## config.mk

```make
export PLATFORM = ihp-sg13g2
export DESIGN_NAME = w_writeback_grf_flat
export DESIGN_NICKNAME = d
export VERILOG_FILES = /design/src/rtl/w_writeback_grf_pkg.sv /design/src/rtl/w_writeback_grf_if.sv /design/src/rtl/w_writeback_grf_wb_decode.sv /design/src/rtl/w_writeback_grf.sv /design/src/flat_wrapper.sv
export SDC_FILE = /design/constraint.sdc
export NUM_CORES = 2
export LEC_CHECK = 0
export BUFFER_PORTS_ARGS = -buffer_cell sg13g2_buf_2
export CAP_MARGIN = 20
export CORE_MARGIN = 20
export CORE_UTILIZATION = 40
export DETAILED_ROUTE_END_ITERATION = 10
export MAX_ROUTING_LAYER = Metal4
export SLEW_MARGIN = 30
export SYNTH_ARGS = -nofsm -noshare
export SYNTH_HDL_FRONTEND = slang
export SYNTH_HIERARCHICAL = 1
export SYNTH_SLANG_ARGS = --single-unit
```

## constraint.sdc

```tcl
create_clock -name clk -period 2.4 [get_ports clk]
set_clock_uncertainty 0.15 [all_clocks]
set_input_delay 0 -clock clk [delete_from_list [all_inputs] [get_ports clk]]
set_output_delay 0 -clock clk [all_outputs]
set_load 0.02 [all_outputs]
```

## src/rtl/w_writeback_grf_pkg.sv

```systemverilog
// ---------------------------------------------------------------------------
// mips_defs : shared MIPS encodings and write-back definitions.
//   - opcode / funct / COP0 rs-field constants
//   - REG_RA (jal link register), RESET_PC (trace PC after reset)
//   - wb_src_e : where the W stage takes its write-back data from
// Used by wb_decode (and later the hazard unit) and the W-stage top.
// ---------------------------------------------------------------------------
package mips_defs;

  localparam int DATA_W_DEF = 32;
  localparam int REG_AW     = 5;

  // primary opcodes
  localparam logic [5:0] OP_SPECIAL = 6'h00;
  localparam logic [5:0] OP_JAL     = 6'h03;
  localparam logic [5:0] OP_BEQ     = 6'h04;
  localparam logic [5:0] OP_BNE     = 6'h05;
  localparam logic [5:0] OP_ADDI    = 6'h08;
  localparam logic [5:0] OP_ANDI    = 6'h0c;
  localparam logic [5:0] OP_ORI     = 6'h0d;
  localparam logic [5:0] OP_LUI     = 6'h0f;
  localparam logic [5:0] OP_COP0    = 6'h10;
  localparam logic [5:0] OP_LB      = 6'h20;
  localparam logic [5:0] OP_LH      = 6'h21;
  localparam logic [5:0] OP_LW      = 6'h23;
  localparam logic [5:0] OP_SB      = 6'h28;
  localparam logic [5:0] OP_SH      = 6'h29;
  localparam logic [5:0] OP_SW      = 6'h2b;

  // SPECIAL funct codes
  localparam logic [5:0] F_JR      = 6'h08;
  localparam logic [5:0] F_SYSCALL = 6'h0c;
  localparam logic [5:0] F_MFHI    = 6'h10;
  localparam logic [5:0] F_MTHI    = 6'h11;
  localparam logic [5:0] F_MFLO    = 6'h12;
  localparam logic [5:0] F_MTLO    = 6'h13;
  localparam logic [5:0] F_MULT    = 6'h18;
  localparam logic [5:0] F_MULTU   = 6'h19;
  localparam logic [5:0] F_DIV     = 6'h1a;
  localparam logic [5:0] F_DIVU    = 6'h1b;
  localparam logic [5:0] F_ADD     = 6'h20;
  localparam logic [5:0] F_SUB     = 6'h22;
  localparam logic [5:0] F_AND     = 6'h24;
  localparam logic [5:0] F_OR      = 6'h25;
  localparam logic [5:0] F_SLT     = 6'h2a;
  localparam logic [5:0] F_SLTU    = 6'h2b;

  // COP0 rs-field sub-ops (eret uses CP0_CO)
  localparam logic [4:0] CP0_MF = 5'h00;
  localparam logic [4:0] CP0_MT = 5'h04;
  localparam logic [4:0] CP0_CO = 5'h10;

  localparam logic [REG_AW-1:0] REG_RA   = 5'd31;
  localparam logic [31:0]       RESET_PC = 32'h0000_3000;

  typedef enum logic [2:0] {
    WB_NONE = 3'd0,
    WB_ALU  = 3'd1,
    WB_DM   = 3'd2,
    WB_MD   = 3'd3,
    WB_PC8  = 3'd4
  } wb_src_e;

endpackage

```

## src/rtl/w_writeback_grf_if.sv

```systemverilog
// ---------------------------------------------------------------------------
// w_writeback_grf_if : W-stage bundle, D-stage read ports, W write bus and
// commit trace of the write-back / register-file block.
//   slave  : the block's view (bundle + read addresses in, everything else out)
//   master : the pipeline's view
// ---------------------------------------------------------------------------
interface w_writeback_grf_if #(
  parameter int DATA_W = 32,
  parameter int CNT_W  = 32
);
  // W-stage bundle
  logic [DATA_W-1:0] in_pc;
  logic [31:0]       in_instr;
  logic [DATA_W-1:0] in_alu_out;
  logic [DATA_W-1:0] in_dm_out;
  logic [DATA_W-1:0] in_md_out;
  // D-stage read ports
  logic [4:0]        rs_addr;
  logic [4:0]        rt_addr;
  logic [DATA_W-1:0] rs_data;
  logic [DATA_W-1:0] rt_data;
  // W write bus (forwarding source)
  logic              w_we;
  logic [4:0]        w_addr;
  logic [DATA_W-1:0] w_data;
  // commit trace
  logic              commit_valid;
  logic [DATA_W-1:0] commit_pc;
  logic [4:0]        commit_addr;
  logic [DATA_W-1:0] commit_data;
  logic [CNT_W-1:0]  retire_count;

  modport slave (
    input  in_pc, in_instr, in_alu_out, in_dm_out, in_md_out, rs_addr, rt_addr,
    output rs_data, rt_data, w_we, w_addr, w_data,
           commit_valid, commit_pc, commit_addr, commit_data, retire_count
  );

  modport master (
    output in_pc, in_instr, in_alu_out, in_dm_out, in_md_out, rs_addr, rt_addr,
    input  rs_data, rt_data, w_we, w_addr, w_data,
           commit_valid, commit_pc, commit_addr, commit_data, retire_count
  );
endinterface

```

## src/rtl/w_writeback_grf_wb_decode.sv

```systemverilog
// ---------------------------------------------------------------------------
// wb_decode : combinational W-stage write-back decode.
//   i_instr    : instruction word (0 = bubble)
//   o_we_raw   : instruction writes a GPR (destination may still be $0)
//   o_dst      : destination register index
//   o_wb_src   : write-back data source
// Anything not decoded below is non-writing (stores, branches, jr,
// mult/div/mthi/mtlo, mtc0, eret, syscall, bubble).
// ---------------------------------------------------------------------------
module wb_decode
  import mips_defs::*;
(
  input  logic [31:0]       i_instr,
  output logic              o_we_raw,
  output logic [REG_AW-1:0] o_dst,
  output wb_src_e           o_wb_src
);
  logic [5:0]        w_op;
  logic [5:0]        w_funct;
  logic [4:0]        w_rs;
  logic [REG_AW-1:0] w_rt;
  logic [REG_AW-1:0] w_rd;
  logic              w_unused_shamt;

  assign w_op           = i_instr[31:26];
  assign w_rs           = i_instr[25:21];
  assign w_rt           = i_instr[20:16];
  assign w_rd           = i_instr[15:11];
  assign w_funct        = i_instr[5:0];
  assign w_unused_shamt = ^i_instr[10:6];

  always_comb begin
    o_we_raw = 1'b0;
    o_dst    = '0;
    o_wb_src = WB_NONE;
    case (w_op)
      OP_SPECIAL: begin
        case (w_funct)
          F_ADD, F_SUB, F_AND, F_OR, F_SLT, F_SLTU: begin
            o_we_raw = 1'b1;
            o_dst    = w_rd;
            o_wb_src = WB_ALU;
          end
          F_MFHI, F_MFLO: begin
            o_we_raw = 1'b1;
            o_dst    = w_rd;
            o_wb_src = WB_MD;
          end
          default: ;
        endcase
      end
      OP_ADDI, OP_ANDI, OP_ORI, OP_LUI: begin
        o_we_raw = 1'b1;
        o_dst    = w_rt;
        o_wb_src = WB_ALU;
      end
      OP_LB, OP_LH, OP_LW: begin
        o_we_raw = 1'b1;
        o_dst    = w_rt;
        o_wb_src = WB_DM;
      end
      OP_COP0: begin
        // only mfc0 writes; CP0 read data rides on the load-data path
        if (w_rs == CP0_MF) begin
          o_we_raw = 1'b1;
          o_dst    = w_rt;
          o_wb_src = WB_DM;
        end
      end
      OP_JAL: begin
        o_we_raw = 1'b1;
        o_dst    = REG_RA;
        o_wb_src = WB_PC8;
      end
      default: ;
    endcase
  end
endmodule

```

## src/rtl/w_writeback_grf.sv

```systemverilog
// ---------------------------------------------------------------------------
// w_writeback_grf : W-stage write-back and general register file.
//   clk, reset : clock; synchronous active-high reset
//   bus        : w_writeback_grf_if.slave
//     in_*              W-stage bundle (pc, instr, alu/dm/md results)
//     rs/rt_addr/_data  D-stage read ports with same-cycle write-through
//     w_we/addr/data    combinational W write bus for E/M forwarding
//     commit_*          registered copy of last cycle's write bus + pc
//     retire_count      non-bubble instructions seen since reset
// ---------------------------------------------------------------------------
module w_writeback_grf
  import mips_defs::*;
#(
  parameter int DATA_W  = 32,
  parameter int REG_NUM = 32,
  parameter int CNT_W   = 32
) (
  input  logic              clk,
  input  logic              reset,
  w_writeback_grf_if.slave  bus
);
  localparam int NUM_RD = 2;

  logic              w_we_raw;
  logic [REG_AW-1:0] w_dst;
  wb_src_e           w_src;
  logic [DATA_W-1:0] w_mux;
  logic              w_we;
  logic [REG_AW-1:0] w_addr;
  logic [DATA_W-1:0] w_data;

  logic [DATA_W-1:0] r_grf [REG_NUM];

  logic [NUM_RD-1:0][REG_AW-1:0] w_rd_addr;
  logic [NUM_RD-1:0][DATA_W-1:0] w_rd_data;

  logic              r_commit_valid;
  logic [DATA_W-1:0] r_commit_pc;
  logic [REG_AW-1:0] r_commit_addr;
  logic [DATA_W-1:0] r_commit_data;
  logic [CNT_W-1:0]  r_retire_count;

  wb_decode u_dec (
    .i_instr  (bus.in_instr),
    .o_we_raw (w_we_raw),
    .o_dst    (w_dst),
    .o_wb_src (w_src)
  );

  always_comb begin
    w_mux = '0;
    case (w_src)
      WB_ALU:  w_mux = bus.in_alu_out;
      WB_DM:   w_mux = bus.in_dm_out;
      WB_MD:   w_mux = bus.in_md_out;
      WB_PC8:  w_mux = bus.in_pc + DATA_W'(8);
      default: w_mux = '0;
    endcase
  end

  // $0 writes are squashed here so every consumer of the bus sees a clean 0
  assign w_we   = w_we_raw && (w_dst != '0);
  assign w_addr = w_we ? w_dst : '0;
  assign w_data = w_we ? w_mux : '0;

  // w_we never targets index 0, so entry 0 stays at its reset value
  always_ff @(posedge clk) begin
    if (reset) begin
      for (int i = 0; i < REG_NUM; i++) r_grf[i] <= '0;
    end else if (w_we) begin
      r_grf[w_addr] <= w_data;
    end
  end

  // read ports: $0 forced to zero, then same-cycle W bypass, then array
  assign w_rd_addr = {bus.rt_addr, bus.rs_addr};

  for (genvar p = 0; p < NUM_RD; p++) begin : g_rd
    assign w_rd_data[p] = (w_rd_addr[p] == '0)                ? '0     :
                          (w_we && (w_rd_addr[p] == w_addr)) ? w_data :
                                                               r_grf[w_rd_addr[p]];
  end

  assign bus.rs_data = w_rd_data[0];
  assign bus.rt_data = w_rd_data[1];

  always_ff @(posedge clk) begin
    if (reset) begin
      r_commit_valid <= 1'b0;
      r_commit_pc    <= DATA_W'(RESET_PC);
      r_commit_addr  <= '0;
      r_commit_data  <= '0;
      r_retire_count <= '0;
    end else begin
      r_commit_valid <= w_we;
      r_commit_pc    <= bus.in_pc;
      r_commit_addr  <= w_addr;
      r_commit_data  <= w_data;
      // bubbles don't retire; non-writing instructions do
      if (bus.in_instr != '0) r_retire_count <= r_retire_count + CNT_W'(1);
    end
  end

  assign bus.w_we         = w_we;
  assign bus.w_addr       = w_addr;
  assign bus.w_data       = w_data;
  assign bus.commit_valid = r_commit_valid;
  assign bus.commit_pc    = r_commit_pc;
  assign bus.commit_addr  = r_commit_addr;
  assign bus.commit_data  = r_commit_data;
  assign bus.retire_count = r_retire_count;
endmodule

```

## src/flat_wrapper.sv

```systemverilog
// flat-port wrapper written by rule: the top's interface ports become plain ports
module w_writeback_grf_flat import mips_defs::*;
#(
  parameter int DATA_W  = 32,
  parameter int REG_NUM = 32,
  parameter int CNT_W   = 32
)
  (clk, reset, bus_in_pc, bus_in_instr, bus_in_alu_out, bus_in_dm_out, bus_in_md_out, bus_rs_addr, bus_rt_addr, bus_rs_data, bus_rt_data, bus_w_we, bus_w_addr, bus_w_data, bus_commit_valid, bus_commit_pc, bus_commit_addr, bus_commit_data, bus_retire_count);
  w_writeback_grf_if #(.DATA_W(DATA_W), .CNT_W(CNT_W)) bus_i ();
  input  logic clk;
  input  logic reset;
  input wire logic [$bits(bus_i.in_pc)-1:0] bus_in_pc;
  input wire logic [$bits(bus_i.in_instr)-1:0] bus_in_instr;
  input wire logic [$bits(bus_i.in_alu_out)-1:0] bus_in_alu_out;
  input wire logic [$bits(bus_i.in_dm_out)-1:0] bus_in_dm_out;
  input wire logic [$bits(bus_i.in_md_out)-1:0] bus_in_md_out;
  input wire logic [$bits(bus_i.rs_addr)-1:0] bus_rs_addr;
  input wire logic [$bits(bus_i.rt_addr)-1:0] bus_rt_addr;
  output wire logic [$bits(bus_i.rs_data)-1:0] bus_rs_data;
  output wire logic [$bits(bus_i.rt_data)-1:0] bus_rt_data;
  output wire logic [$bits(bus_i.w_we)-1:0] bus_w_we;
  output wire logic [$bits(bus_i.w_addr)-1:0] bus_w_addr;
  output wire logic [$bits(bus_i.w_data)-1:0] bus_w_data;
  output wire logic [$bits(bus_i.commit_valid)-1:0] bus_commit_valid;
  output wire logic [$bits(bus_i.commit_pc)-1:0] bus_commit_pc;
  output wire logic [$bits(bus_i.commit_addr)-1:0] bus_commit_addr;
  output wire logic [$bits(bus_i.commit_data)-1:0] bus_commit_data;
  output wire logic [$bits(bus_i.retire_count)-1:0] bus_retire_count;
  assign bus_i.in_pc = bus_in_pc;
  assign bus_i.in_instr = bus_in_instr;
  assign bus_i.in_alu_out = bus_in_alu_out;
  assign bus_i.in_dm_out = bus_in_dm_out;
  assign bus_i.in_md_out = bus_in_md_out;
  assign bus_i.rs_addr = bus_rs_addr;
  assign bus_i.rt_addr = bus_rt_addr;
  assign bus_rs_data = bus_i.rs_data;
  assign bus_rt_data = bus_i.rt_data;
  assign bus_w_we = bus_i.w_we;
  assign bus_w_addr = bus_i.w_addr;
  assign bus_w_data = bus_i.w_data;
  assign bus_commit_valid = bus_i.commit_valid;
  assign bus_commit_pc = bus_i.commit_pc;
  assign bus_commit_addr = bus_i.commit_addr;
  assign bus_commit_data = bus_i.commit_data;
  assign bus_retire_count = bus_i.retire_count;
  w_writeback_grf #(.DATA_W(DATA_W), .REG_NUM(REG_NUM), .CNT_W(CNT_W)) u_core (.clk(clk), .reset(reset), .bus(bus_i));
endmodule
```

Word level (Yosys, flattened, before mapping). Memories as Yosys holds them, arrays and structs flattened. Cells that the tools add are included.

Input port bits: 172. Output and inout port bits: 204. Bits in read-only memories: 0. Memories kept: 1. Register bits: 102. RAM bits: 1024. Bits in latches: 0.

Memories: u_core.r_grf (depth 32, width 32, rd ports 2, clocked after Yosys merged registers in 0, wr ports 32, line w_writeback_grf.sv:32) `logic [DATA_W-1:0] r_grf [REG_NUM];`.

Reductions and logical operators: 17. Multiply operators: 0. Bitwise logic cells: 0. Shift-type cells: 0. Order comparisons: 0. Equal/unequal tests: 23. $add $sub $neg: 2. Multiplexer cells: 24. Div/mod/pow operators: 0.

Operators by type and width (number): two-way mux 32 bit (6); case mux 32 bit (4 select lines) (1); equality test 6 bit, second input constant (9); adder 32 x 1 -> 32 bit, second input constant (1); adder 32 x 4 -> 32 bit, second input constant (1); nonzero test 32 bit (1); OR reduction 32 bit (1); equality test 6 x 4 -> 1 bit, second input constant (4); two-way mux 5 bit (4); case mux 5 bit (4 select lines) (1); equality test 6 x 5 -> 1 bit, second input constant (3); OR reduction 8 bit (2); zero test 5 bit (3); case mux 3 bit (5 select lines) (1); equality test 5 bit (2); two-way mux 1 bit (8); OR reduction 7 bit (1); equality test 3 x 2 -> 1 bit, second input constant (2); equality test 6 x 2 -> 1 bit, second input constant (1); zero test 6 bit (1); OR reduction 6 bit (1); nonzero test 5 bit (1); case mux 2 bit (2 select lines) (1); OR reduction 4 bit (1); other kinds (7) (9).

Longest topological paths before layout.
Depth after elaboration: 11. Mapped depth: 17. Depth with buffers taken out: 12.

By module. Netlist, hierarchy kept.

By module, submodules not included: w_writeback_grf (area each 116806.2 um^2, instances 1, cells each 6068, sequential area each 53593.7 um^2); wb_decode (area each 393.7 um^2, instances 1, cells each 43, sequential area each 0.0 um^2).

Worst setup path after synthesis. No wires, ideal clock.

Path kind: input to output. Start point: input port bus_in_instr[29]. End point: output port bus_rs_data[12]. Stages: 17. Path slack: 0.618 ns. Arrival: 1.632 ns. Buffers on the path: 5. Path through: nor4_2 nand4_1 nand3_1 a21oi_1 o21ai_1 buf_4 or3_1 buf_2 nor3_1 nand2b_1 buf_2 inv_2 and4_1 buf_4 buf_4 a221oi_1 a21oi_1.

Cells in the longest elaborated chain, start to end: 10. Elaborated cells on any way between the ends: 30. Those cells by class: eq/ne (14); mux (8); reduce/logical (8).

Ends and longest elaborated chain: from (decl) (line flat_wrapper.sv:13) `input wire logic [$bits(bus_i.in_instr)-1:0] bus_in_instr;`; equality test 6 bit or equality test 6 x 4 -> 1 bit (tied branches) (line w_writeback_grf_wb_decode.sv:36) `case (w_op)`; OR reduction 7 bit (no line); case mux 5 bit (4 select lines) (*) (line w_writeback_grf_wb_decode.sv:36); net u_core.w_dst[2] (line w_writeback_grf.sv:25) `logic [REG_AW-1:0] w_dst;`; nonzero test 5 bit (line w_writeback_grf.sv:62) `assign w_we = w_we_raw && (w_dst != '0);`; logical AND 1 bit (line w_writeback_grf.sv:62); two-way mux 5 bit (line w_writeback_grf.sv:63) `assign w_addr = w_we ? w_dst : '0;`; equality test 5 bit (line w_writeback_grf.sv:80) `(w_we && (w_rd_addr[p] == w_addr)) ? w_data :`; logical AND 1 bit (line w_writeback_grf.sv:80); two-way mux 32 bit (*) (line w_writeback_grf.sv:80); two-way mux 32 bit (*) (line w_writeback_grf.sv:79) `assign w_rd_data[p] = (w_rd_addr[p] == '0) ? '0 :`; to (decl) (line flat_wrapper.sv:19) `output wire logic [$bits(bus_i.rs_data)-1:0] bus_rs_data;`.

Mark *: on every way through the listed nets, which the timed path passes. The rest lies on a longest branch.

==> key figures <==
STA
  – Rel. slew slack: 0.703
  – Post-layout minimum cycle time: 2.44 ns
  – Final worst slack: -0.0353 ns
  – Final period util: 1.01
  – Fin Hold WS: between 0.04 and 0.05 ns
  – Pins over their fanout limit: 1
  – Hold Fails Final Rpt: 0
  – Peak Freq: roughly 400 MHz
  – Worst-margin pin slew: about 0.74 ns
  – Max-slew violation count: 0
  – Unrepaired setup endpoints after global routing: yes
  – Final Setup Violations: 10

Setup path
  – WS Path Type: in -> reg
  – Worst endpoint required time: 2.55 ns
  – Startpoint Class: primary input
  – Worst-path maximum fanout: 8
  – CP Capture Type: flip-flop
  – Critical path arrival: approximately 2.6 ns

GRT
  – Largest net degree at the start of global routing: 17
  – Number of global-route vias before repair: between 50000 and 60000
  – First-pass GRT wire length: 520000 µm
  – GRT Util Overall: 0.189
  – Remaining global-route overflow: 0
  – Initial antenna violation count: 2

CTS
  – CTS Buffer Depth: 4
  – Clock transition at path regs: around 0.03 ns
  – H-tree Lvls: 5
  – CTS tree: done
  – Clk sink count: 1094
  – Worst skew pair latency: 0.44 ns
  – TritonCTS Buffers: between 150 and 200
  – CTS Root Cell: buf_16

Logic synthesis
  – Post-Syn Area per Cell: between 15 and 20 µm²
  – Yosys warnings: 5
  – Mapped Cells: about 6100
  – Library cells used by synthesis: 38
  – Seq/Total Area, Yosys: 0.457
  – Cell Area, Synth: roughly 0.12 mm²
  – Synth Flop Type: dfrbpq_1
  – Synthesized flop and latch total: between 1000 and 1500

Finish
  – Layout net count: approximately 8800
  – Fill cell count: around 16000
  – Footprint of the multi-input gates: between 0.05 and 0.06 mm²
  – Final core utilization: 0.520
  – Reg area: ~0.054 mm²
  – Synth-to-Final Area Change: 28.7%
  – Share of layout cells above drive strength 1: 0.173

Run status
  – Outcome: complete, but fails checks
  – Failing checks: max-fanout violations, negative setup slack

Placement
  – Number of port buffers: about 380
  – Placer congestion estimate: 0.691
  – HPWL Detailed: approximately 300000 µm
  – Setup WS pre-CTS: -0.261 ns

Route
  – Vias: 60100
  – Pre-antenna DRT Iters: 5
  – Vias per cell: around 7.0
  – Initial DRC count: ~5100
  – Routed Antenna Nets: 0
  – Routed len/inst: around 43 µm
  – Routed WL: approximately 370000 µm
  – DRC: 0

Pwr
  – Int Pwr: around 38 mW
  – Part of the power in registers: 0.532
  – Tot Pwr: ~47 mW
  – Peak VDD IR: approximately 7800 µV
  – Net Sw Power: about 8.1 mW
  – Cell area power density: approximately 310 mW/mm²
  – Leak pwr: 9820 nW
  – Clock power share: 0.387
  – Combinational fraction of design power: 0.081
  – Sw frac: 0.175

Floorplanning
  – Area of the die: 0.338 mm²
  – Die height: about 580 µm
  – # Taps: 0
  – Core area: around 0.29 mm²
  – Row cnt: between 100 and 150
  – IO Count: ~380
  – Initial cell density of the core: 0.404
  – Die W: about 580 µm

Worst hold path
  – Hold Crit Class: in -> reg

Flow run
  – Max Cap Violations: 0
final timing paths:
| path | from | depth (start not counted) | slack (ns) | end |
|---|---|---|---|---|
| max | bus_in_instr[28] | 27 | -0.04 | u_core/r_grf[25][21]$_SDFFCE_PN0P_ |
| min reg2reg | u_core/r_grf[15][31]$_SDFFCE_PN0P_ | 2 | 0.16 | u_core/r_grf[15][31]$_SDFFCE_PN0P_ |
| min | bus_in_alu_out[15] | 7 | 0.04 | u_core/r_grf[2][15]$_SDFFCE_PN0P_ |
| max reg2reg | u_core/bus.retire_count[12]$_SDFFE_PP0P_ | 7 | 0.66 | u_core/bus.retire_count[26]$_SDFFE_PP0P_ |
power by group through the flow:
stage / Sequential, mW / Combinational (mW) / Clock, mW
CTS: 24.7 / 3.58 / 17.9
global placement: 24.9 / 3.42 / 0
floorplan: 25.0 / 2.20 / 0
global route: 24.7 / 3.93 / 18.6
finish: 24.7 / 3.76 / 18.0
detailed placement: 24.9 / 3.43 / 0
cell type report:
type / count / share of cell area
Antenna cell: 1 / 0.0000361
Timing Repair Buffer: 2037 / 0.170
Clock buffer: 195 / 0.0586
Tie cell: 1094 / 0.0526
Inverter: 75 / 0.00279
Multi-Input combinational cell: 4130 / 0.361
Sequential cell: 1094 / 0.355
Clock inverter: 1 / 0.0000481
registers in the layout, summed over array words and instances (netlist names):
| register | count |
|---|---|
| u_core/bus.commit_addr | 5 |
| u_core/bus.commit_data | 32 |
| u_core/bus.commit_pc | 32 |
| u_core/bus.commit_valid | 1 |
| u_core/bus.retire_count | 32 |
| u_core/r_grf | 992 |
metal layers:
metal   wire, µm  up-vias  track usage
Metal5         0        -            -
Metal3    170000     3137        0.226
Metal2    176000    29300        0.322
Metal4     29100        0       0.0118
Metal1         -    27700            -
critical path, cell delays in order:
cell	delay, ns
buf_16	0.06
nor4_2	0.16
nand2_2	0.15
a221oi_1	0.15
inv_2	0.10
buf_8	0.10
nand2_2	0.07
buf_2	0.11
nor2b_2	0.15
buf_2	0.12
buf_8	0.08
buf_8	0.07
a22oi_1	0.12
nor2_2	0.09
a21oi_2	0.09
buf_8	0.14
buf_1	0.08
buf_1	0.07
buf_1	0.07
buf_1	0.06
buf_1	0.06
buf_1	0.06
buf_1	0.06
buf_1	0.06
buf_1	0.08
buf_8	0.09
o21ai_1	0.10
cells by family after synthesis:
logic type | synth area share
other cells | 0.0000619
compound gates | 0.130
mux | 0.145
flops | 0.457
xor+xnor | 0.00805
buf+inv | 0.0808
simple gates | 0.179
through the flow:
step                instances  TNS (ns)  cell area, µm²
global placement         8233    -81.30          138000
CTS                      8573  -0.00101          149000
global route             8626     -3.73          151000
floorplan                7204         0          125000
finish                   8627    -0.154          151000
detailed placement       8233    -88.73          138000
placed cells by master (no fill, tap or decap), types with 114 or more instances in the layout:
master	n
tiehi	1094
nand2_1	114
mux4_1	350
dlygate4sd3_1	137
a22oi_1	178
buf_4	270
buf_8	266
buf_2	625
buf_16	253
nand2b_1	170
buf_1	681
mux2_1	202
nor2_1	235
o21ai_1	1191
dfrbpq_1	1094
nand3b_1	985
timing repair:
action,4_1_cts,5_1_grt
endpoints found under the setup margin,81,92
setup buffers,10,56
hold buffers,136,1
pin swaps,12,45
gates resized for setup,19,145
hold endpoints to repair,367,1
cells in the mapped netlist, types with 39 or more instances:
cell	n	area, µm²
nand4_1	67	729
xnor2_1	43	624
nor2_1	248	1800
nor2b_1	72	653
o21ai_1	1191	10800
dfrbpq_1	1094	53600
mux4_1	350	13300
nand2b_1	172	1560
mux2_1	204	3700
nor3_1	47	426
inv_1	72	392
a22oi_1	178	1930
a221oi_1	86	1250
nand2_1	116	842
and2_1	48	435
a21oi_1	107	971
buf_4	198	2870
buf_1	220	1600
buf_2	327	2970
nor4_1	39	425
nand3b_1	985	12500
buf_8	63	1490
nand3_1	68	617
Note: power is estimated with default switching activity, not from simulation.
